The PDK used here is ASAP7 with modified .lib files: the timing, capacitance and power values were changed, while the .lef, .gds and wire RC files are unchanged. All results below are for the modified .lib, and differ from what the original PDK gives.

**src/rtl/keypad_digit_entry.sv**
```systemverilog
// Keypad digit entry sequencer for the 10-key decimal keypad.
// Flow: 2-flop key synchronizer -> press/release debounce FSM -> BCD shift register ->
// VALID/ACK handoff to the consumer.
// Optional feature macro: KEYPAD_TIMEOUT_EN. When defined, a partial entry left idle for
// TIMEOUT_CYC cycles is discarded. When undefined, a partial entry is held indefinitely.
module keypad_digit_entry #(
    parameter int unsigned NDIG        = 4,
    parameter int unsigned DB_CYC      = 8,
    parameter int unsigned TIMEOUT_CYC = 1000
) (
    input  logic                CLK,
    input  logic                RSTn,
    input  logic [9:0]          D,
    input  logic                CLR,
    input  logic                ACK,
    output logic [4*NDIG-1:0]   VALUE,
    output logic [3:0]          DCNT,
    output logic                KEY_STB,
    output logic                VALID,
    output logic                ERR
);

    localparam int unsigned VW = 4 * NDIG;
    localparam int unsigned CW = $clog2(DB_CYC + 1);

    // Reject unsupported configurations at elaboration time.
    if (NDIG < 1 || NDIG > 8 || DB_CYC < 2 || TIMEOUT_CYC < 1) begin : g_param_check
        $error("keypad_digit_entry: unsupported parameter value");
    end

    typedef enum logic [2:0] {
        StIdle,
        StPressDb,
        StHeld,
        StRelDb,
        StFull
    } state_e;

    state_e          state_q;
    logic [9:0]      d_meta_q;
    logic [9:0]      ds_q;
    logic [9:0]      pat_q;
    logic [CW-1:0]   cnt_q;
    logic            ds_any;
    logic            pat_single;
    logic [3:0]      bcd;
    logic [VW-1:0]   bcd_ext;

`ifdef KEYPAD_TIMEOUT_EN
    localparam int unsigned TW = $clog2(TIMEOUT_CYC + 1);
    logic [TW-1:0]   idle_cnt_q;
`endif

    // Two-flop synchronizer for the asynchronous key lines.
    always_ff @(posedge CLK or negedge RSTn) begin
        if (!RSTn) begin
            d_meta_q <= '0;
            ds_q     <= '0;
        end else begin
            d_meta_q <= D;
            ds_q     <= d_meta_q;
        end
    end

    // Decode the latched key pattern: single-key check and BCD encoding.
    always_comb begin
        ds_any     = |ds_q;
        pat_single = ($countones(pat_q) == 1);
        bcd        = 4'd0;
        for (int i = 0; i < 10; i++) begin
            if (pat_q[i]) begin
                bcd = 4'(i);
            end
        end
        bcd_ext = VW'(bcd);
    end

    // Entry FSM with registered outputs; FULL/ACK has priority over CLR.
    always_ff @(posedge CLK or negedge RSTn) begin
        if (!RSTn) begin
            state_q    <= StIdle;
            pat_q      <= '0;
            cnt_q      <= '0;
            VALUE      <= '0;
            DCNT       <= '0;
            KEY_STB    <= 1'b0;
            VALID      <= 1'b0;
            ERR        <= 1'b0;
`ifdef KEYPAD_TIMEOUT_EN
            idle_cnt_q <= '0;
`endif
        end else begin
            KEY_STB <= 1'b0;
            if (state_q == StFull) begin
                if (ACK) begin
                    VALID   <= 1'b0;
                    DCNT    <= '0;
                    VALUE   <= '0;
                    ERR     <= 1'b0;
                    state_q <= StIdle;
                end
            end else if (CLR) begin
                VALUE   <= '0;
                DCNT    <= '0;
                ERR     <= 1'b0;
                cnt_q   <= '0;
                // A key still held must be released before it can count again.
                state_q <= ds_any ? StHeld : StIdle;
            end else begin
                case (state_q)
                    StIdle: begin
                        if (ds_any) begin
                            pat_q   <= ds_q;
                            cnt_q   <= CW'(1);
                            state_q <= StPressDb;
                        end
                    end
                    StPressDb: begin
                        if (ds_q != pat_q) begin
                            state_q <= StIdle;
                        end else if (cnt_q == CW'(DB_CYC - 1)) begin
                            // This sample is the DB_CYC-th identical one.
                            if (pat_single) begin
                                VALUE   <= (VALUE << 4) | bcd_ext;
                                DCNT    <= DCNT + 4'd1;
                                KEY_STB <= 1'b1;
                            end else begin
                                ERR <= 1'b1;
                            end
                            state_q <= StHeld;
                        end else begin
                            cnt_q <= cnt_q + CW'(1);
                        end
                    end
                    StHeld: begin
                        if (!ds_any) begin
                            cnt_q   <= CW'(1);
                            state_q <= StRelDb;
                        end
                    end
                    StRelDb: begin
                        if (ds_any) begin
                            state_q <= StHeld;
                        end else if (cnt_q == CW'(DB_CYC - 1)) begin
                            if (DCNT == 4'(NDIG)) begin
                                VALID   <= 1'b1;
                                state_q <= StFull;
                            end else begin
                                state_q <= StIdle;
                            end
                        end else begin
                            cnt_q <= cnt_q + CW'(1);
                        end
                    end
                    default: state_q <= StIdle;
                endcase
            end

`ifdef KEYPAD_TIMEOUT_EN
            // Idle timer only runs for a partial entry with no key activity.
            if (state_q == StIdle && !CLR && !ds_any && DCNT != 4'd0 && DCNT < 4'(NDIG)) begin
                if (idle_cnt_q == TW'(TIMEOUT_CYC - 1)) begin
                    VALUE      <= '0;
                    DCNT       <= '0;
                    idle_cnt_q <= '0;
                end else begin
                    idle_cnt_q <= idle_cnt_q + TW'(1);
                end
            end else begin
                idle_cnt_q <= '0;
            end
`endif
        end
    end

endmodule

```
**config.mk**
```make
export PLATFORM = asap7
export DESIGN_NAME = keypad_digit_entry
export DESIGN_NICKNAME = d
export VERILOG_FILES = /design/src/rtl/keypad_digit_entry.sv
export SDC_FILE = /design/constraint.sdc
export NUM_CORES = 1
export LEC_CHECK = 0
export ABC_CLOCK_PERIOD_IN_PS = 1730
export BUFFER_PORTS_ARGS = -buffer_cell BUFx2_ASAP7_75t_R
export CAP_MARGIN = 10
export CORE_MARGIN = 1.2
export CORE_UTILIZATION = 41
export CORNER = WC
export DETAILED_ROUTE_END_ITERATION = 16
export GPL_TIMING_DRIVEN = 0
export PLACE_DENSITY_LB_ADDON = 0.2
export SYNTH_ARGS = -nofsm -noshare
export SYNTH_HDL_FRONTEND = slang
export SYNTH_SLANG_ARGS = --single-unit
export WC_NLDM_LIB_FILES = /design/modified/asap7sc7p5t_AO_RVT_SS_nldm_211120.lib /design/modified/asap7sc7p5t_INVBUF_RVT_SS_nldm_220122.lib /design/modified/asap7sc7p5t_OA_RVT_SS_nldm_211120.lib /design/modified/asap7sc7p5t_SIMPLE_RVT_SS_nldm_211120.lib /design/modified/asap7sc7p5t_SEQ_RVT_SS_nldm_220123.lib
```
**constraint.sdc**
```tcl
# times in ps, capacitances in fF
create_clock -name CLK -period 1730 [get_ports CLK]
set_input_delay 346 -clock CLK [delete_from_list [all_inputs] [get_ports CLK]]
set_output_delay 346 -clock CLK [all_outputs]
set_load 1 [all_outputs]
```
**asap7_excerpts/config.mk**
```make
# Some lines of asap7/config.mk
# The design's config.mk overrides what is set with ?=.
export DONT_USE_CELLS          = *x1p*_ASAP7* *xp*_ASAP7*
export DONT_USE_CELLS          += SDF* ICG*
export MIN_ROUTING_LAYER       ?= M2
export MIN_CLK_ROUTING_LAYER   ?= M4
export MAX_ROUTING_LAYER       ?= M7
```
**asap7_excerpts/tech.lef**
```lef
# Some lines of asap7/lef/asap7_tech_1x_201209.lef
LAYER M2
  TYPE ROUTING ;
  DIRECTION HORIZONTAL ;
  WIDTH 0.018 ;
  PITCH 0.045 0.036 ;
END M2
LAYER M3
  TYPE ROUTING ;
  DIRECTION VERTICAL ;
  PITCH 0.036 ;
  WIDTH 0.018 ;
END M3
LAYER M4
  TYPE ROUTING ;
  DIRECTION HORIZONTAL ;
  PITCH 0.048 ;
  WIDTH 0.024 ;
END M4
LAYER M5
  TYPE ROUTING ;
  DIRECTION VERTICAL ;
  PITCH 0.048 ;
  WIDTH 0.024 ;
END M5
LAYER M6
  TYPE ROUTING ;
  DIRECTION HORIZONTAL ;
  PITCH 0.064 ;
  WIDTH 0.032 ;
END M6
LAYER M7
  TYPE ROUTING ;
  DIRECTION VERTICAL ;
  PITCH 0.064 ;
  WIDTH 0.032 ;
  TYPE ROUTING ;
  DIRECTION VERTICAL ;
END M7
# Some lines of asap7/lef/asap7sc7p5t_28_R_1x_220121a.lef
SITE asap7sc7p5t
  CLASS CORE ;
  SIZE 0.054 BY 0.270 ;
END asap7sc7p5t
```
**asap7_excerpts/setRC.tcl**
```tcl
# Some lines of asap7/setRC.tcl
# kohm/um and fF/um, for estimates until the routed wires are extracted.
set_layer_rc -layer M2 -resistance 4.62311E-02 -capacitance 1.84542E-01
set_layer_rc -layer M3 -resistance 3.63251E-02 -capacitance 1.53955E-01
set_layer_rc -layer M4 -resistance 2.03083E-02 -capacitance 1.89434E-01
set_layer_rc -layer M5 -resistance 1.93005E-02 -capacitance 1.71593E-01
set_layer_rc -layer M6 -resistance 1.18619E-02 -capacitance 1.76146E-01
set_layer_rc -layer M7 -resistance 1.25311E-02 -capacitance 1.47030E-01
set_wire_rc -signal -resistance 3.23151E-02 -capacitance 1.73323E-01
set_wire_rc -clock -resistance 5.13971E-02 -capacitance 1.44549E-01
```
**asap7_excerpts/modified/cells.lib**
```liberty
/* modified .lib: these are not the original PDK's values */
/* Excerpt of the modified library that the flow read. Cells: for some kinds of gate, the type with
   the most instances after synthesis of the first run. It also covers part of the worst setup path
   after layout of the first run. Delay tables are given for some arcs of that path, cut to the rows
   and columns near its slews and loads. Of an arc's conditions, only those that set its delay on
   the path are kept. Further tables are examples, with their first few index points only. Units and
   nominal conditions, the same in each file, are given once. Everything else is left out. */
/* /design/modified/asap7sc7p5t_AO_RVT_SS_nldm_211120.lib (modified) */
library (asap7sc7p5t_AO_RVT_SS_nldm_211120) {
  delay_model : table_lookup;
  capacitive_load_unit (1,ff);
  leakage_power_unit : "1pW";
  time_unit : "1ps";
  voltage_unit : "1V";
  nom_voltage : 0.63;
  lu_table_template (delay_template_7x7_x1) {
    variable_1 : input_net_transition;
    variable_2 : total_output_net_capacitance;
  }
  cell (AO21x1_ASAP7_75t_R) {
    area : 0.08748;
    pin (Y) {
      direction : output;
      function : "(A1 * A2) + (B)";
      timing () {
        related_pin : "A1";
        timing_sense : positive_unate;
        timing_type : combinational;
        cell_fall (delay_template_7x7_x1) {
          index_1 ("40, 80, 160");
          index_2 ("1.44, 2.88, 5.76");
          values ( \
            "58.8492, 69.342, 88.5426", \
            "70.8307, 81.5932, 101.128", \
            "86.8697, 98.0075, 117.588" \
          );
        }
      }
    }
    pin (A1) {
      direction : input;
      capacitance : 0.648278;
    }
    pin (A2) {
      direction : input;
      capacitance : 0.665598;
    }
    pin (B) {
      direction : input;
      capacitance : 0.666718;
    }
  }
  cell (AO22x2_ASAP7_75t_R) {
    area : 0.1458;
    leakage_power () {
      value : 2002.4;
    }
    pin (Y) {
      direction : output;
      function : "(A1 * A2) + (B1 * B2)";
    }
    pin (A1) {
      direction : input;
      capacitance : 0.593251;
    }
    pin (A2) {
      direction : input;
      capacitance : 0.651153;
    }
    pin (B1) {
      direction : input;
      capacitance : 0.635439;
    }
    pin (B2) {
      direction : input;
      capacitance : 0.684824;
    }
  }
}
/* /design/modified/asap7sc7p5t_INVBUF_RVT_SS_nldm_220122.lib (modified) */
library (asap7sc7p5t_INVBUF_RVT_SS_nldm_211120) {
  lu_table_template (delay_template_7x7_x1) {
    variable_1 : input_net_transition;
    variable_2 : total_output_net_capacitance;
  }
  power_lut_template (power_template_7x7_x1) {
    variable_1 : input_transition_time;
    variable_2 : total_output_net_capacitance;
  }
  cell (BUFx3_ASAP7_75t_R) {
    area : 0.08748;
    leakage_power () {
      value : 3366.33;
    }
    pin (Y) {
      direction : output;
      function : "A";
      timing () {
        related_pin : "A";
        timing_sense : positive_unate;
        timing_type : combinational;
        cell_rise (delay_template_7x7_x1) {
          index_1 ("40, 80, 160");
          index_2 ("5.76, 11.52");
          values ( \
            "55.3629, 71.1624", \
            "67.905, 83.8252", \
            "85.5246, 101.377" \
          );
        }
      }
    }
    pin (A) {
      direction : input;
      capacitance : 0.769896;
    }
  }
  cell (INVx1_ASAP7_75t_R) {
    area : 0.04374;
    leakage_power () {
      value : 502.082;
    }
    pin (Y) {
      direction : output;
      function : "!A";
      timing () {
        related_pin : "A";
        timing_sense : negative_unate;
        timing_type : combinational;
        cell_rise (delay_template_7x7_x1) {
          index_1 ("5, 10, 20");
          index_2 ("0.72, 1.44, 2.88");
          values ( \
            "11.2277, 16.5243, 26.9829", \
            "13.2272, 18.5604, 29.0309", \
            "17.1873, 22.6325, 33.1266" \
          );
        }
      }
      internal_power () {
        related_pin : "A";
        rise_power (power_template_7x7_x1) {
          index_1 ("5, 10");
          index_2 ("0.72, 1.44");
          values ( \
            "0.0728676, 0.0739925", \
            "0.0707846, 0.0723879" \
          );
        }
      }
    }
    pin (A) {
      direction : input;
      capacitance : 0.625067;
    }
  }
}
/* /design/modified/asap7sc7p5t_OA_RVT_SS_nldm_211120.lib (modified) */
library (asap7sc7p5t_OA_RVT_SS_nldm_211120) {
  lu_table_template (delay_template_7x7_x1) {
    variable_1 : input_net_transition;
    variable_2 : total_output_net_capacitance;
  }
  cell (OA21x2_ASAP7_75t_R) {
    area : 0.10206;
    leakage_power () {
      value : 1971.59;
    }
    pin (Y) {
      direction : output;
      function : "(A1 * B) + (A2 * B)";
      timing () {
        related_pin : "A1";
        timing_sense : positive_unate;
        timing_type : combinational;
        cell_rise (delay_template_7x7_x1) {
          index_1 ("5, 10");
          index_2 ("1.44, 2.88, 5.76");
          values ( \
            "36.2368, 43.1994, 55.3519", \
            "38.0741, 45.0463, 57.2028" \
          );
        }
      }
    }
    pin (A1) {
      direction : input;
      capacitance : 0.661776;
    }
    pin (A2) {
      direction : input;
      capacitance : 0.700372;
    }
    pin (B) {
      direction : input;
      capacitance : 0.685774;
    }
  }
}
/* /design/modified/asap7sc7p5t_SIMPLE_RVT_SS_nldm_211120.lib (modified) */
library (asap7sc7p5t_SIMPLE_RVT_SS_nldm_211120) {
  lu_table_template (delay_template_7x7_x1) {
    variable_1 : input_net_transition;
    variable_2 : total_output_net_capacitance;
  }
  power_lut_template (power_template_7x7_x1) {
    variable_1 : input_transition_time;
    variable_2 : total_output_net_capacitance;
  }
  cell (AND2x2_ASAP7_75t_R) {
    area : 0.08748;
    pin (Y) {
      direction : output;
      function : "(A * B)";
      timing () {
        related_pin : "B";
        timing_sense : positive_unate;
        timing_type : combinational;
        cell_fall (delay_template_7x7_x1) {
          index_1 ("80, 160");
          index_2 ("1.44, 2.88, 5.76");
          values ( \
            "86.9255, 95.3398, 109.05", \
            "112.442, 121.497, 136" \
          );
        }
      }
    }
    pin (A) {
      direction : input;
      capacitance : 0.58622;
    }
    pin (B) {
      direction : input;
      capacitance : 0.642408;
    }
  }
  cell (AND3x1_ASAP7_75t_R) {
    area : 0.08748;
    leakage_power () {
      value : 1191.16;
    }
    pin (Y) {
      direction : output;
      function : "(A * B * C)";
    }
    pin (A) {
      direction : input;
      capacitance : 0.718755;
    }
    pin (B) {
      direction : input;
      capacitance : 0.669584;
    }
    pin (C) {
      direction : input;
      capacitance : 0.668549;
    }
  }
  cell (FAx1_ASAP7_75t_R) {
    area : 0.20412;
    leakage_power () {
      value : 1810.66;
    }
    pin (CON) {
      direction : output;
      function : "(!A * !B) + (!A * !CI) + (!B * !CI)";
    }
    pin (SN) {
      direction : output;
      function : "(A * B * !CI) + (A * !B * CI) + (!A * B * CI) + (!A * !B * !CI)";
    }
    pin (A) {
      direction : input;
      capacitance : 1.79912;
    }
    pin (B) {
      direction : input;
      capacitance : 1.96855;
    }
    pin (CI) {
      direction : input;
      capacitance : 1.49383;
    }
  }
  cell (MAJx2_ASAP7_75t_R) {
    area : 0.13122;
    pin (Y) {
      direction : output;
      function : "(A * B) + (A * C) + (B * C)";
      timing () {
        related_pin : "C";
        timing_sense : positive_unate;
        timing_type : combinational;
        when : "(!A * B)";
        cell_fall (delay_template_7x7_x1) {
          index_1 ("20, 40");
          index_2 ("1.44, 2.88, 5.76, 11.52");
          values ( \
            "78.3962, 87.7553, 103.045, 129.396", \
            "87.569, 96.9113, 112.152, 138.524" \
          );
        }
      }
    }
    pin (A) {
      direction : input;
      capacitance : 0.594792;
    }
    pin (B) {
      direction : input;
      capacitance : 1.11947;
    }
    pin (C) {
      direction : input;
      capacitance : 0.944404;
    }
  }
  cell (NAND2x1_ASAP7_75t_R) {
    area : 0.08748;
    leakage_power () {
      value : 948.507;
    }
    pin (Y) {
      direction : output;
      function : "(!A) + (!B)";
      timing () {
        related_pin : "B";
        timing_sense : negative_unate;
        timing_type : combinational;
        cell_rise (delay_template_7x7_x1) {
          index_1 ("40, 80");
          index_2 ("1.44, 2.88, 5.76");
          values ( \
            "32.0326, 42.7525, 63.0328", \
            "42.8503, 57.3618, 79.3349" \
          );
        }
      }
      internal_power () {
        related_pin : "B";
        rise_power (power_template_7x7_x1) {
          index_1 ("5, 10, 20");
          index_2 ("0.72, 1.44, 2.88");
          values ( \
            "0.103739, 0.106984, 0.109344", \
            "0.0994783, 0.103541, 0.106355", \
            "0.0961698, 0.0983614, 0.102464" \
          );
        }
      }
    }
    pin (A) {
      direction : input;
      capacitance : 1.00814;
    }
    pin (B) {
      direction : input;
      capacitance : 1.00764;
    }
  }
  cell (NOR2x1_ASAP7_75t_R) {
    area : 0.08748;
    leakage_power () {
      value : 1731.24;
    }
    pin (Y) {
      direction : output;
      function : "(!A * !B)";
      timing () {
        related_pin : "A";
        timing_sense : negative_unate;
        timing_type : combinational;
        cell_rise (delay_template_7x7_x1) {
          index_1 ("5, 10");
          index_2 ("0.72, 1.44");
          values ( \
            "17.4309, 23.2435", \
            "19.471, 25.3267" \
          );
        }
      }
    }
    pin (A) {
      direction : input;
      capacitance : 1.18466;
    }
    pin (B) {
      direction : input;
      capacitance : 1.20412;
    }
  }
  cell (OR3x1_ASAP7_75t_R) {
    area : 0.08748;
    leakage_power () {
      value : 1009.46;
    }
    pin (Y) {
      direction : output;
      function : "(A) + (B) + (C)";
      timing () {
        related_pin : "A";
        timing_sense : positive_unate;
        timing_type : combinational;
        cell_rise (delay_template_7x7_x1) {
          index_1 ("5, 10, 20");
          index_2 ("0.72, 1.44, 2.88");
          values ( \
            "23.871, 29.9183, 41.5064", \
            "26.035, 32.1122, 43.7548", \
            "30.3507, 36.3956, 47.9059" \
          );
        }
      }
    }
    pin (A) {
      direction : input;
      capacitance : 0.653523;
    }
    pin (B) {
      direction : input;
      capacitance : 0.607975;
    }
    pin (C) {
      direction : input;
      capacitance : 0.608595;
    }
  }
  cell (TIEHIx1_ASAP7_75t_R) {
    area : 0.04374;
    leakage_power () {
      value : 1.35422;
    }
    pin (H) {
      direction : output;
      function : "1";
    }
  }
  cell (XOR2x1_ASAP7_75t_R) {
    area : 0.17496;
    pin (Y) {
      direction : output;
      function : "(A * !B) + (!A * B)";
      timing () {
        related_pin : "B";
        timing_sense : positive_unate;
        timing_type : combinational;
        when : "!A";
        cell_fall (delay_template_7x7_x1) {
          index_1 ("80, 160, 320");
          index_2 ("1.44, 2.88, 5.76");
          values ( \
            "85.6077, 93.3263, 106.468", \
            "107.124, 115.296, 128.707", \
            "135.026, 143.974, 158.36" \
          );
        }
      }
    }
    pin (A) {
      direction : input;
      capacitance : 1.67502;
    }
    pin (B) {
      direction : input;
      capacitance : 1.68417;
    }
  }
  cell (XOR2x2_ASAP7_75t_R) {
    area : 0.16038;
    leakage_power () {
      value : 2336.99;
    }
    pin (Y) {
      direction : output;
      function : "(A * !B) + (!A * B)";
    }
    pin (A) {
      direction : input;
      capacitance : 1.00823;
    }
    pin (B) {
      direction : input;
      capacitance : 1.07238;
    }
  }
}
/* /design/modified/asap7sc7p5t_SEQ_RVT_SS_nldm_220123.lib (modified) */
library (asap7sc7p5t_SEQ_RVT_SS_nldm_220123) {
  lu_table_template (delay_template_7x7) {
    variable_1 : input_net_transition;
    variable_2 : total_output_net_capacitance;
  }
  power_lut_template (passive_power_template_7x1) {
    variable_1 : input_transition_time;
  }
  cell (DFFASRHQNx1_ASAP7_75t_R) {
    area : 0.37908;
    leakage_power () {
      value : 4805.27;
    }
    pin (QN) {
      direction : output;
      function : "IQN";
      timing () {
        related_pin : "CLK";
        timing_sense : non_unate;
        timing_type : rising_edge;
        cell_rise (delay_template_7x7) {
          index_1 ("40, 80, 160");
          index_2 ("2.88, 5.76, 11.52, 23.04");
          values ( \
            "167.572, 201.724, 261.171, 374.905", \
            "184.252, 218.404, 277.836, 391.547", \
            "207.831, 241.96, 301.392, 415.068" \
          );
        }
      }
    }
    pin (CLK) {
      direction : input;
      capacitance : 0.425302;
      internal_power () {
        when : "(!D * !RESETN * !SETN * !QN)";
        rise_power (passive_power_template_7x1) {
          index_1 ("5, 10");
          values ( \
            "0.152833, 0.151701" \
          );
        }
      }
    }
    pin (D) {
      direction : input;
      capacitance : 0.517255;
    }
    pin (RESETN) {
      direction : input;
      capacitance : 0.689944;
    }
    pin (SETN) {
      direction : input;
      capacitance : 1.00588;
    }
    ff (IQN,IQNN) {
      clear : "!SETN";
      clocked_on : "CLK";
      next_state : "!D";
      preset : "!RESETN";
    }
  }
}
```
Results with the modified .lib:
## Use of the excerpt's cells after synthesis of the first run

Instances and area:

| library cell | count | area of all instances (µm²) |
|---|---|---|
| DFFASRHQNx1 | 60 | 22.745 |
| INVx1 | 56 | 2.449 |
| NAND2x1 | 22 | 1.925 |
| AND3x1 | 15 | 1.312 |
| OA21x2 | 14 | 1.429 |
| AO22x2 | 9 | 1.312 |
| AO21x1 | 9 | 0.787 |
| OR3x1 | 9 | 0.787 |
| AND2x2 | 8 | 0.700 |
| XOR2x2 | 7 | 1.123 |
| BUFx3 | 4 | 0.350 |
| NOR2x1 | 4 | 0.350 |
| FAx1 | 2 | 0.408 |
| MAJx2 | 2 | 0.262 |
| XOR2x1 | 1 | 0.175 |
| TIEHIx1 | 1 | 0.044 |
| other types (20) | 59 | 7.275 |
| all cells | 282 | 43.434 |

## Worst setup path after layout of the first run, arc by arc

With extracted wires. A load is pins plus wire; the timer also models wire resistance, so a delay can differ from the table's value at that load.

- Path kind: flip-flop to flip-flop
- Clock arrival at the launching flip-flop: 124.9 ps

Arc by arc:

| library cell | pins | edges | input wire delay (ps) | input slew (ps) | fanout | load capacitance (fF) | cell delay (ps) |
|---|---|---|---|---|---|---|---|
| DFFASRHQNx1 | CLK -> QN | rise -> rise | 0.0 | 55.2 | 4 | 6.08 | 210.9 |
| FAx1 | B -> SN | rise -> fall | 1.0 | 164.7 | 2 | 2.44 | 267.9 |
| XOR2x1 | B -> Y | fall -> fall | 0.3 | 212.3 | 3 | 2.81 | 124.2 |
| AND2x2 | B -> Y | fall -> fall | 0.2 | 121.1 | 1 | 1.02 | 97.5 |
| MAJx2 | C -> Y | fall -> fall | 0.1 | 38.3 | 5 | 4.66 | 105.3 |
| AO21x1 | A1 -> Y | fall -> fall | 0.3 | 62.9 | 5 | 4.13 | 84.7 |
| NAND2x1 | B -> Y | fall -> rise | 0.3 | 67.9 | 7 | 5.16 | 69.6 |
| BUFx3 | A -> Y | rise -> rise | 0.3 | 105.0 | 10 | 8.77 | 81.4 |
| AO22x1 | B1 -> Y | rise -> rise | 0.7 | 63.5 | 1 | 0.69 | 56.0 |

- Data arrival time: 1225.4 ps
- Required time: 1814.7 ps
- Setup slack: 589.3 ps

Results with the modified .lib:
==> results.cfg, run 1 <==
[outcome]
status = complete, no violations

[grt]
grt_max_degree = 26
grt_pass1_wl_um = 1220
grt_pass1_vias = 2642
grt_usage_pct = 5.76
grt-ovfl-total = 0

[setup_path]
startpoint = pat_q[1]
endpoint_kind = flip-flop
crit_end = VALUE[8]
crit_path_top_delay_cell = FAx1
critPathKind = reg -> reg
crit_chain = FAx1, XOR2x1, AND2x2, MAJx2, AO21x1, NAND2x1, BUFx3, AO22x1
r2r_slack_ps = 589
worst-r2r-cell-count = 8
max_stage_delay_ps = 268
reg2reg_from = pat_q[1]
crit_arrival_ps = 1225
crit_family = adder cells
cp_num_buf_inv = 1
crit_required_ps = 1815
startpoint_type = flip-flop
r2r_end = VALUE[8]
path_depth = 8
crit_fanout = 10

[power]
p_per_area_mw_per_mm2 = 1070
sequentialPowerShare_pct = 39.1
power.total_mw = 0.0563
p_comb_share_pct = 30.7
worst_ir_drop_vdd_v = 0.000364
p_int_mw = 0.0307
sw_frac_of_total_pct = 44.5
p_sw_mw = 0.0251
clockPowerShare_pct = 30.2
power_leakage_nw = 491

[sta]
worstMarginPinSlew_ps = 281
timing.fmax_mhz = 877
period_needed_ps = 1141
maxSlewViolCount = 0
hold_violations = 0
fin_crit_sh_pct = 65.9
setup_viol = 0
rsz0062_at_grt = false
skew_ps = 13.4
relSlewSlack_pct = 12.2
finalSetupTns_ps = 0
timing.hold.ws_ps = 89.7

[finish]
drive_gt1_share_pct = 28.6
antenna_cells = 0
nets = 406
layout.cells.non_filler = 469
fill_cells = 518
area_delta_synth_final_pct = 21.1
utilization_pct = 51.6

[synth]
syn-cell-area_um2 = 43.4
synth_area_leaders = DFFASRHQNx1, INVx1, NAND2x1
synthArstFlopShare_pct = 100
yosysMostFrequentCell = DFFASRHQNx1
synth_common_cells = DFFASRHQNx1, INVx1, NAND2x1
synth.yosys.seq_area_share_pct = 52.4
synth_top_area_share_pct = 52.4
syn_inst = 282
yosysTopAreaCell = DFFASRHQNx1
syn_avg_cell_area_um2 = 0.154
synth_seq_cells = 60
yosys.cell_types.count = 36
yosysWarningCount = 1
ys.flop_type = DFFASRHQNx1

[routing]
drt-initial-drc-count = 76
maxUsedRoutingLayer = M5
via_count = 2835
drc_errors = 0
final_antenna_net_count = 0
post_drt_wl_per_cell_um = 1.53
wl_m4_um = 48
vias_per_cell = 6.04
m3WireLength_um = 348
wl_um = 718
m2_length_um = 293
dr.pass1.iters = 4

[die]
ios = 37
fp.dieH_um = 12.7
initial_core_util_pct = 42.6
die_w_um = 12.7
core-area_um2 = 102
fp-row-count = 37
dieArea_um2 = 161

[clocking]
root_buffer = BUFx2
holdBufCountCts = 0
htreeDepth = 3
cts_tree = done
ctsResizeCount = 0
numClockSinks = 60
cts_made_buffers = 9
clkLatencyLatePin_ps = 128
clock_path_buffers = 2
clk_pin_slew_ps = 61
cts_setup_buffers = 0

[placement]
place.gp.congestion = 0.549
placed_cells = 453
dpl.hpwl_um = 549
io_buffer_count = 36

[run]
maxCapViolations = 0

[hold_path]
hold_path.class = reg -> reg
==> sequential cells by signal (all words and copies together) (netlist names) <==
| signal | flops |
|---|---|
| DCNT | 4 |
| ERR | 1 |
| cnt_q | 4 |
| state_q | 3 |
| VALID | 1 |
| VALUE | 16 |
| KEY_STB | 1 |
| pat_q | 10 |
| ds_q | 10 |
| d_meta_q | 10 |
==> routing by layer <==
metal | GRT usage, % | vias up
M1 | - | 1093
M2 | 13.0 | 1601
M3 | 10.8 | 111
M4 | 2.30 | 30
M5 | 2.39 | 0
M6 | 0 | 0
M7 | 0 | -
==> final cells by class <==
type | instances | area (µm²) | share of cell area (%)
buffer | 8 | 0.787 | 1.50
clock buffer | 14 | 1.21 | 2.30
clock inverter | 2 | 0.131 | 0.249
inverter | 56 | 2.45 | 4.66
multi-input combinational | 157 | 17.4 | 33.1
sequential | 60 | 22.7 | 43.2
tap | 74 | 2.16 | 4.10
tie | 60 | 2.62 | 4.99
timing repair buffer | 38 | 3.11 | 5.90
==> worst min path at each step <==
stage	from	to	slack, ps	cells past startpoint
after floorplan	d_meta_q[0]	ds_q[0]	104	1
after CTS	d_meta_q[8]	ds_q[8]	90	1
final	d_meta_q[8]	ds_q[8]	90	1
after global placement	d_meta_q[9]	ds_q[9]	104	1
after detailed placement	d_meta_q[2]	ds_q[2]	105	1
after global routing	d_meta_q[8]	ds_q[8]	91	1
==> cell families (layout without fill, tap and decap cells) <==
kind of cell,count (synthesis),in the layout,share of synthesized area (%)
other cells,1,60,0.101
compound gates,63,63,17.6
simple gates,81,81,17.6
fa+ha+maj,4,4,1.54
flops,60,60,52.4
xor+xnor,9,9,3.36
buf+inv,64,118,7.45
==> power groups by stage <==
stage | sequential [mW] | clock (mW) | combinational, mW
after floorplan | 0.0221 | 0 | 0.0146
after global placement | 0.0226 | 0 | 0.0169
after detailed placement | 0.0226 | 0 | 0.0173
after CTS | 0.0221 | 0.0175 | 0.0174
after global routing | 0.0223 | 0.0187 | 0.0184
final | 0.0220 | 0.0170 | 0.0173
==> cells in the final DEF, fill, tap and decap left out, types with 2 or more instances in the layout <==
master,instances
OA21x2,14
OAI22x1,4
BUFx2,46
AO221x1,3
MAJx2,2
XOR2x2,7
OA22x2,4
AND5x1,2
AO21x1,9
NAND2x1,22
AOI21x1,8
NAND3x1,2
FAx1,2
DFFASRHQNx1,60
BUFx4f,4
OR2x2,3
INVx1,57
AND3x1,15
OR3x1,9
BUFx3,6
AND2x2,8
NOR2x1,4
TIEHIx1,60
BUFx12,2
AO22x1,5
AOI22x1,2
OAI21x1,3
BUFx6f,2
AND4x1,9
OR4x1,4
AO22x2,9
==> stage by stage <==
| step | cell area, µm² | worst slack (ps) |
|---|---|---|
| 3_3_place_gp | 50.8 | 598 |
| 3_5_place_dp | 51.3 | 597 |
| 4_1_cts | 52.6 | 585 |
| 5_1_grt | 52.6 | 553 |
| 2_1_floorplan | 46.0 | 674 |
| 6_report | 52.6 | 589 |
(Power assumes the default switching activity.)
==> inputs of run 2 (changes only) <==
- ABC_CLOCK_PERIOD_IN_PS: 1730 -> 972
- clock period: 1730 -> 972 ps (I/O delays scaled with it)
Results with the modified .lib:
==> run 2 against run 1 <==
The run now ends with setup timing unresolved. Sequential power grew 72%. Utilization grew 0.77 points. Maximum frequency grew 15%. Critical path type unchanged. Critical endpoint is now VALUE[12]. Largest cell class unchanged. Highest routed layer unchanged.
==> results.cfg, run 2 (synthesis results as in run 1) <==
[sta]
fin_crit_sh_pct = 102
setup_viol = 12
finalWorstSetupSlack_ps = -19.4
finalSetupTns_ps = -156
worstMarginPinSlew_ps = 167
skew_ps = 13.3
period_needed_ps = 991
hold_violations = 0
timing.fmax_mhz = 1010
rsz0062_at_grt = true
maxSlewViolCount = 0
relSlewSlack_pct = 47.9

[setup_path]
crit_required_ps = 1063
critPathKind = reg -> reg
path_common_cell = BUFx3
r2r_slack_ps = -19
reg2reg_from = pat_q[3]
crit_chain = BUFx3, FAx1, BUFx2, XOR2x2, AND5x1, OA211x2, AND2x4, AND4x2, BUFx3, AO22x2
startpoint_type = flip-flop
path_depth = 10
crit_path_top_delay_cell = DFFASRHQNx1
worst-r2r-cell-count = 10
max_stage_delay_ps = 151
endpoint_kind = flip-flop
crit_arrival_ps = 1082
startpoint = pat_q[3]
cp_num_buf_inv = 3
r2r_end = VALUE[12]
crit_family = simple AND/OR/NAND/NOR gates
crit_end = VALUE[12]
crit_fanout = 5

[clocking]
cts_made_buffers = 9
clock_path_buffers = 2
clk_pin_slew_ps = 62
root_buffer = BUFx2
htreeDepth = 3
numClockSinks = 60
cts_tree = done
clkLatencyLatePin_ps = 130

[die]
die_w_um = 12.7
core-area_um2 = 102
dieArea_um2 = 161
initial_core_util_pct = 42.6
ios = 37
fp-row-count = 37
fp.dieH_um = 12.7

[hold_path]
hold_path.class = in -> async

[routing]
final_antenna_net_count = 0
drt-initial-drc-count = 82
vias_per_cell = 6.00
m3WireLength_um = 363
dr.pass1.iters = 4
m2_length_um = 305
wl_m4_um = 52
wl_um = 747
post_drt_wl_per_cell_um = 1.56
via_count = 2879
drc_errors = 0

[finish]
largest_register_ff_count = 16
final_cell_area_um2 = 53.4
final_cell_mix = DFFASRHQNx1, TIEHIx1, INVx1, BUFx2, NAND2x1
utilization_pct = 52.4
top_register = VALUE
nets = 417
antenna_cells = 0
area_delta_synth_final_pct = 23.0
drive_gt1_share_pct = 31.8
fill_cells = 544

[grt]
grt-ovfl-total = 0
grt_pass1_vias = 2731
grt_max_degree = 26
grt_pass1_wl_um = 1260
grt_usage_pct = 5.97

[placement]
io_buffer_count = 36
post-place-ws_ps = -123
place.gp.congestion = 0.567
placed_cell_area_um2 = 51.3
dpl.hpwl_um = 566

[power]
worst_ir_drop_vdd_v = 0.000651
p_per_area_mw_per_mm2 = 1900
power_leakage_nw = 511
power.total_mw = 0.102

[outcome]
violations = setup timing
status = finished with violations

[run]
maxCapViolations = 0
## run 2: cell type report
cell class	instances	area (µm²)	share of cell area, %
clock buffer	12	0.919	1.72
tap	74	2.16	4.04
tie	60	2.62	4.91
inverter	56	2.45	4.59
sequential	60	22.7	42.6
timing repair buffer	49	3.95	7.40
clock inverter	4	0.277	0.519
multi-input combinational	157	17.5	32.8
buffer	8	0.787	1.47
## run 2: repair_timing
item	CTS	global route
hold buffers	0	0
pin swaps	4	1
setup buffers	8	2
setup endpoints to repair	22	21
gates cloned	1	0
resized for setup	3	3
## run 2: worst register-to-register path, delay by kind of cell, from the launching register on
kind                       cells  stage delay [ps]
AOI/OAI and AO/OA              2              114
buffers and inverters          3              193
xor gates and xnor gates       1               85
and+or+nand+nor                3              279
DFF                            1              151
adders and majority gates      1              130
## run 2: how the worst min path moves through the flow
stage / from / end / depth (start not counted)
floorplan: d_meta_q[0] / ds_q[0] / 1
global placement: d_meta_q[9] / ds_q[9] / 1
detailed placement: d_meta_q[6] / ds_q[6] / 1
CTS: RSTn / VALUE[15] / 1
global route: RSTn / VALUE[15] / 1
finish: RSTn / DCNT[1] / 1
## run 2: per-layer routing
layer  GRT usage [%]  part of all wire, %  up-vias
M7                 0                    0        -
M6                 0                    0        0
M5              2.54                  3.5        0
M4              1.83                  7.0       25
M3              11.6                   49      138
M2              13.3                   41     1599
M1                 -                    -     1117
## run 2: power breakdown
| group | switching [mW] | leakage [nW] | internal [mW] |
|---|---|---|---|
| Combinational | 0.0204 | 333 | 0.0141 |
| Sequential | 0.00452 | 160 | 0.0331 |
| Clock | 0.0210 | 17.9 | 0.00784 |
## run 2: stage by stage
| stage | std cells | hold WS [ps] |
|---|---|---|
| finish | 480 | 29.2 |
| global route | 480 | 18.8 |
| CTS | 478 | 26.4 |
| detailed placement | 453 | 104 |
| global placement | 451 | 104 |
| floorplan | 341 | 104 |
==> inputs of run 3 (changes only) <==
--- a/config.mk
+++ b/config.mk
@@ -7,3 +7,3 @@
 export LEC_CHECK = 0
-export ABC_CLOCK_PERIOD_IN_PS = 972
+export ABC_CLOCK_PERIOD_IN_PS = 1131
 export BUFFER_PORTS_ARGS = -buffer_cell BUFx2_ASAP7_75t_R
==> constraint.sdc (replaced) <==
# times in ps, capacitances in fF
create_clock -name CLK -period 1131 [get_ports CLK]
set_input_delay 169.65 -clock CLK [delete_from_list [all_inputs] [get_ports CLK]]
set_output_delay 169.65 -clock CLK [all_outputs]
set_load 1 [all_outputs]
Results with the modified .lib:
==> run 3 against run 2 <==
The run now ends clean. Setup slack better by 95 ps. Critical path depth down 1. Sequential share of layout area up 0.34 points. Non-clock buffer count down 6. Hold slack worse by 6.8 ps. Critical endpoint is now VALUE[8]. Die area unchanged. Sequential cell count unchanged. Combinational power down 22%. Largest cell class unchanged. Clock-buffer cell count up 2.
==> results.cfg, run 3 (synthesis results as in run 1) <==
[sta]
period_needed_ps = 1056
setup_viol = 0
worstMarginPinSlew_ps = 169
fin_crit_sh_pct = 93.4
timing.hold.ws_ps = 22.4
maxSlewViolCount = 0
hold_violations = 0
skew_ps = 13.5
rsz0062_at_grt = false
relSlewSlack_pct = 47.3
timing.fmax_mhz = 947

[setup_path]
crit_required_ps = 1217
crit_arrival_ps = 1142
crit_chain = FAx1, BUFx2, XOR2x1, AND2x2, MAJx2, AO21x1, NAND2x1, BUFx3, AO22x1
worst-r2r-cell-count = 9
endpoint_kind = flip-flop
critPathKind = reg -> reg
r2r_slack_ps = 75
crit_fanout = 10
max_stage_delay_ps = 216
reg2reg_from = pat_q[3]
startpoint_type = flip-flop
r2r_end = VALUE[8]
crit_path_top_delay_cell = DFFASRHQNx1

[die]
fp.dieH_um = 12.7
initial_core_util_pct = 42.6
fp-row-count = 37
dieArea_um2 = 161
die_w_um = 12.7
ios = 37
core-area_um2 = 102

[power]
p_per_area_mw_per_mm2 = 1640
p_sw_mw = 0.0388
sequentialPowerShare_pct = 38.7
clockPowerShare_pct = 30.0
worst_ir_drop_vdd_v = 0.000552
p_int_mw = 0.0476
p_comb_share_pct = 31.3
power_leakage_nw = 497
sw_frac_of_total_pct = 44.7

[routing]
dr.pass1.iters = 4
post_drt_wl_per_cell_um = 1.53
m3WireLength_um = 352
m2_length_um = 298
final_antenna_net_count = 0
wl_um = 724
vias_per_cell = 6.05
via_count = 2866
drt-initial-drc-count = 73
drc_errors = 0
wl_m4_um = 45

[clocking]
clk_pin_slew_ps = 61
clkLatencyLatePin_ps = 129
htreeDepth = 3
cts_made_buffers = 9
cts_tree = done
numClockSinks = 60
ctsResizeCount = 0
clock_path_buffers = 2
root_buffer = BUFx2

[grt]
grt_pass1_wl_um = 1220
grt_usage_pct = 5.79
grt_max_degree = 26
grt-ovfl-total = 0
grt_pass1_vias = 2654

[finish]
final_cell_area_um2 = 53.0
largest_register_ff_count = 16
top_register = VALUE
final_cell_mix = DFFASRHQNx1, TIEHIx1, INVx1, BUFx2, NAND2x1
nets = 411
fill_cells = 518
drive_gt1_share_pct = 29.5
antenna_cells = 0
area_delta_synth_final_pct = 22.0

[placement]
io_buffer_count = 36
placed_cell_area_um2 = 51.3
place.gp.congestion = 0.549
dpl.hpwl_um = 549

[run]
maxCapViolations = 0

[hold_path]
hold_start = D[9]
min_delay_worst_endpoint = d_meta_q[9]
hold_path.class = in -> reg
min_path_cells = 1

[outcome]
status = complete, no violations
==> run 3: cell types whose count changed in the layout (fill, tap and decap cells not counted), moves of 2 or more <==
cell,change
BUFx2,-3
INVx3,-2
AO22x1,+2
BUFx3,-5
AO22x2,-2
BUFx4f,+4
==> run 3: cell type report <==
cell class | instances | area [µm²] | area share [%]
sequential | 60 | 22.7 | 42.9
tap | 74 | 2.16 | 4.07
timing repair buffer | 43 | 3.47 | 6.55
multi-input combinational | 157 | 17.4 | 32.9
clock buffer | 14 | 1.21 | 2.28
buffer | 8 | 0.787 | 1.49
inverter | 56 | 2.45 | 4.62
tie | 60 | 2.62 | 4.95
clock inverter | 2 | 0.131 | 0.248
==> run 3: layer usage <==
metal	track usage [%]	up-vias	part of all wire [%]
M7	0	-	0
M5	2.39	0	3.7
M1	-	1103	-
M6	0	0	0
M3	10.8	111	49
M4	2.30	27	6.2
M2	13.0	1625	41
==> run 3: repair_timing <==
item / CTS / global route
setup buffers: 1 / 1
hold buffers: 1 / 2
endpoints found under the setup margin: 8 / 10
cloned: 0 / 0
pin swaps: 1 / 1
hold endpoints to repair: 6 / 2
==> run 3: worst max path at each step <==
stage,slack (ps),endpoint,cells after the start,startpoint
floorplan,75,VALUE[8],8,pat_q[1]
global placement,-1,VALUE[8],8,pat_q[1]
detailed placement,-2,VALUE[8],8,pat_q[1]
CTS,23,VALUE[8],8,pat_q[5]
global route,34,VALUE[8],9,pat_q[3]
finish,75,VALUE[8],9,pat_q[3]
==> run 3: power groups by stage <==
stage / registers [mW] / logic [mW] / clock network, mW
after floorplan: 0.0337 / 0.0221 / 0
after global placement: 0.0345 / 0.0257 / 0
after detailed placement: 0.0345 / 0.0263 / 0
after CTS: 0.0336 / 0.0268 / 0.0268
after global routing: 0.0340 / 0.0290 / 0.0285
final: 0.0336 / 0.0272 / 0.0261
==> run 3: per-stage QoR <==
step | total power [mW] | utilization (%) | TNS [ps] | worst slack, ps | instances
after floorplan | 0.0559 | - | 0 | 74.7 | 341
after global placement | 0.0602 | 49.8 | -0.951 | -0.951 | 451
after detailed placement | 0.0608 | 50.3 | -2.29 | -2.29 | 453
after CTS | 0.0872 | 51.8 | 0 | 23.1 | 471
after global routing | 0.0915 | 52.0 | 0 | 33.6 | 474
final | 0.0868 | 52.0 | 0 | 75.1 | 474
==> run 3: critical path, delay by kind of cell, from the launching register on <==
kind / cells / cell delay [ps]
AOI/OAI and AO/OA: 2 / 141
adders and majority gates: 2 / 267
DFF: 1 / 216
buffers and inverters: 2 / 156
and+or+nand+nor: 2 / 159
xor gates and xnor gates: 1 / 72
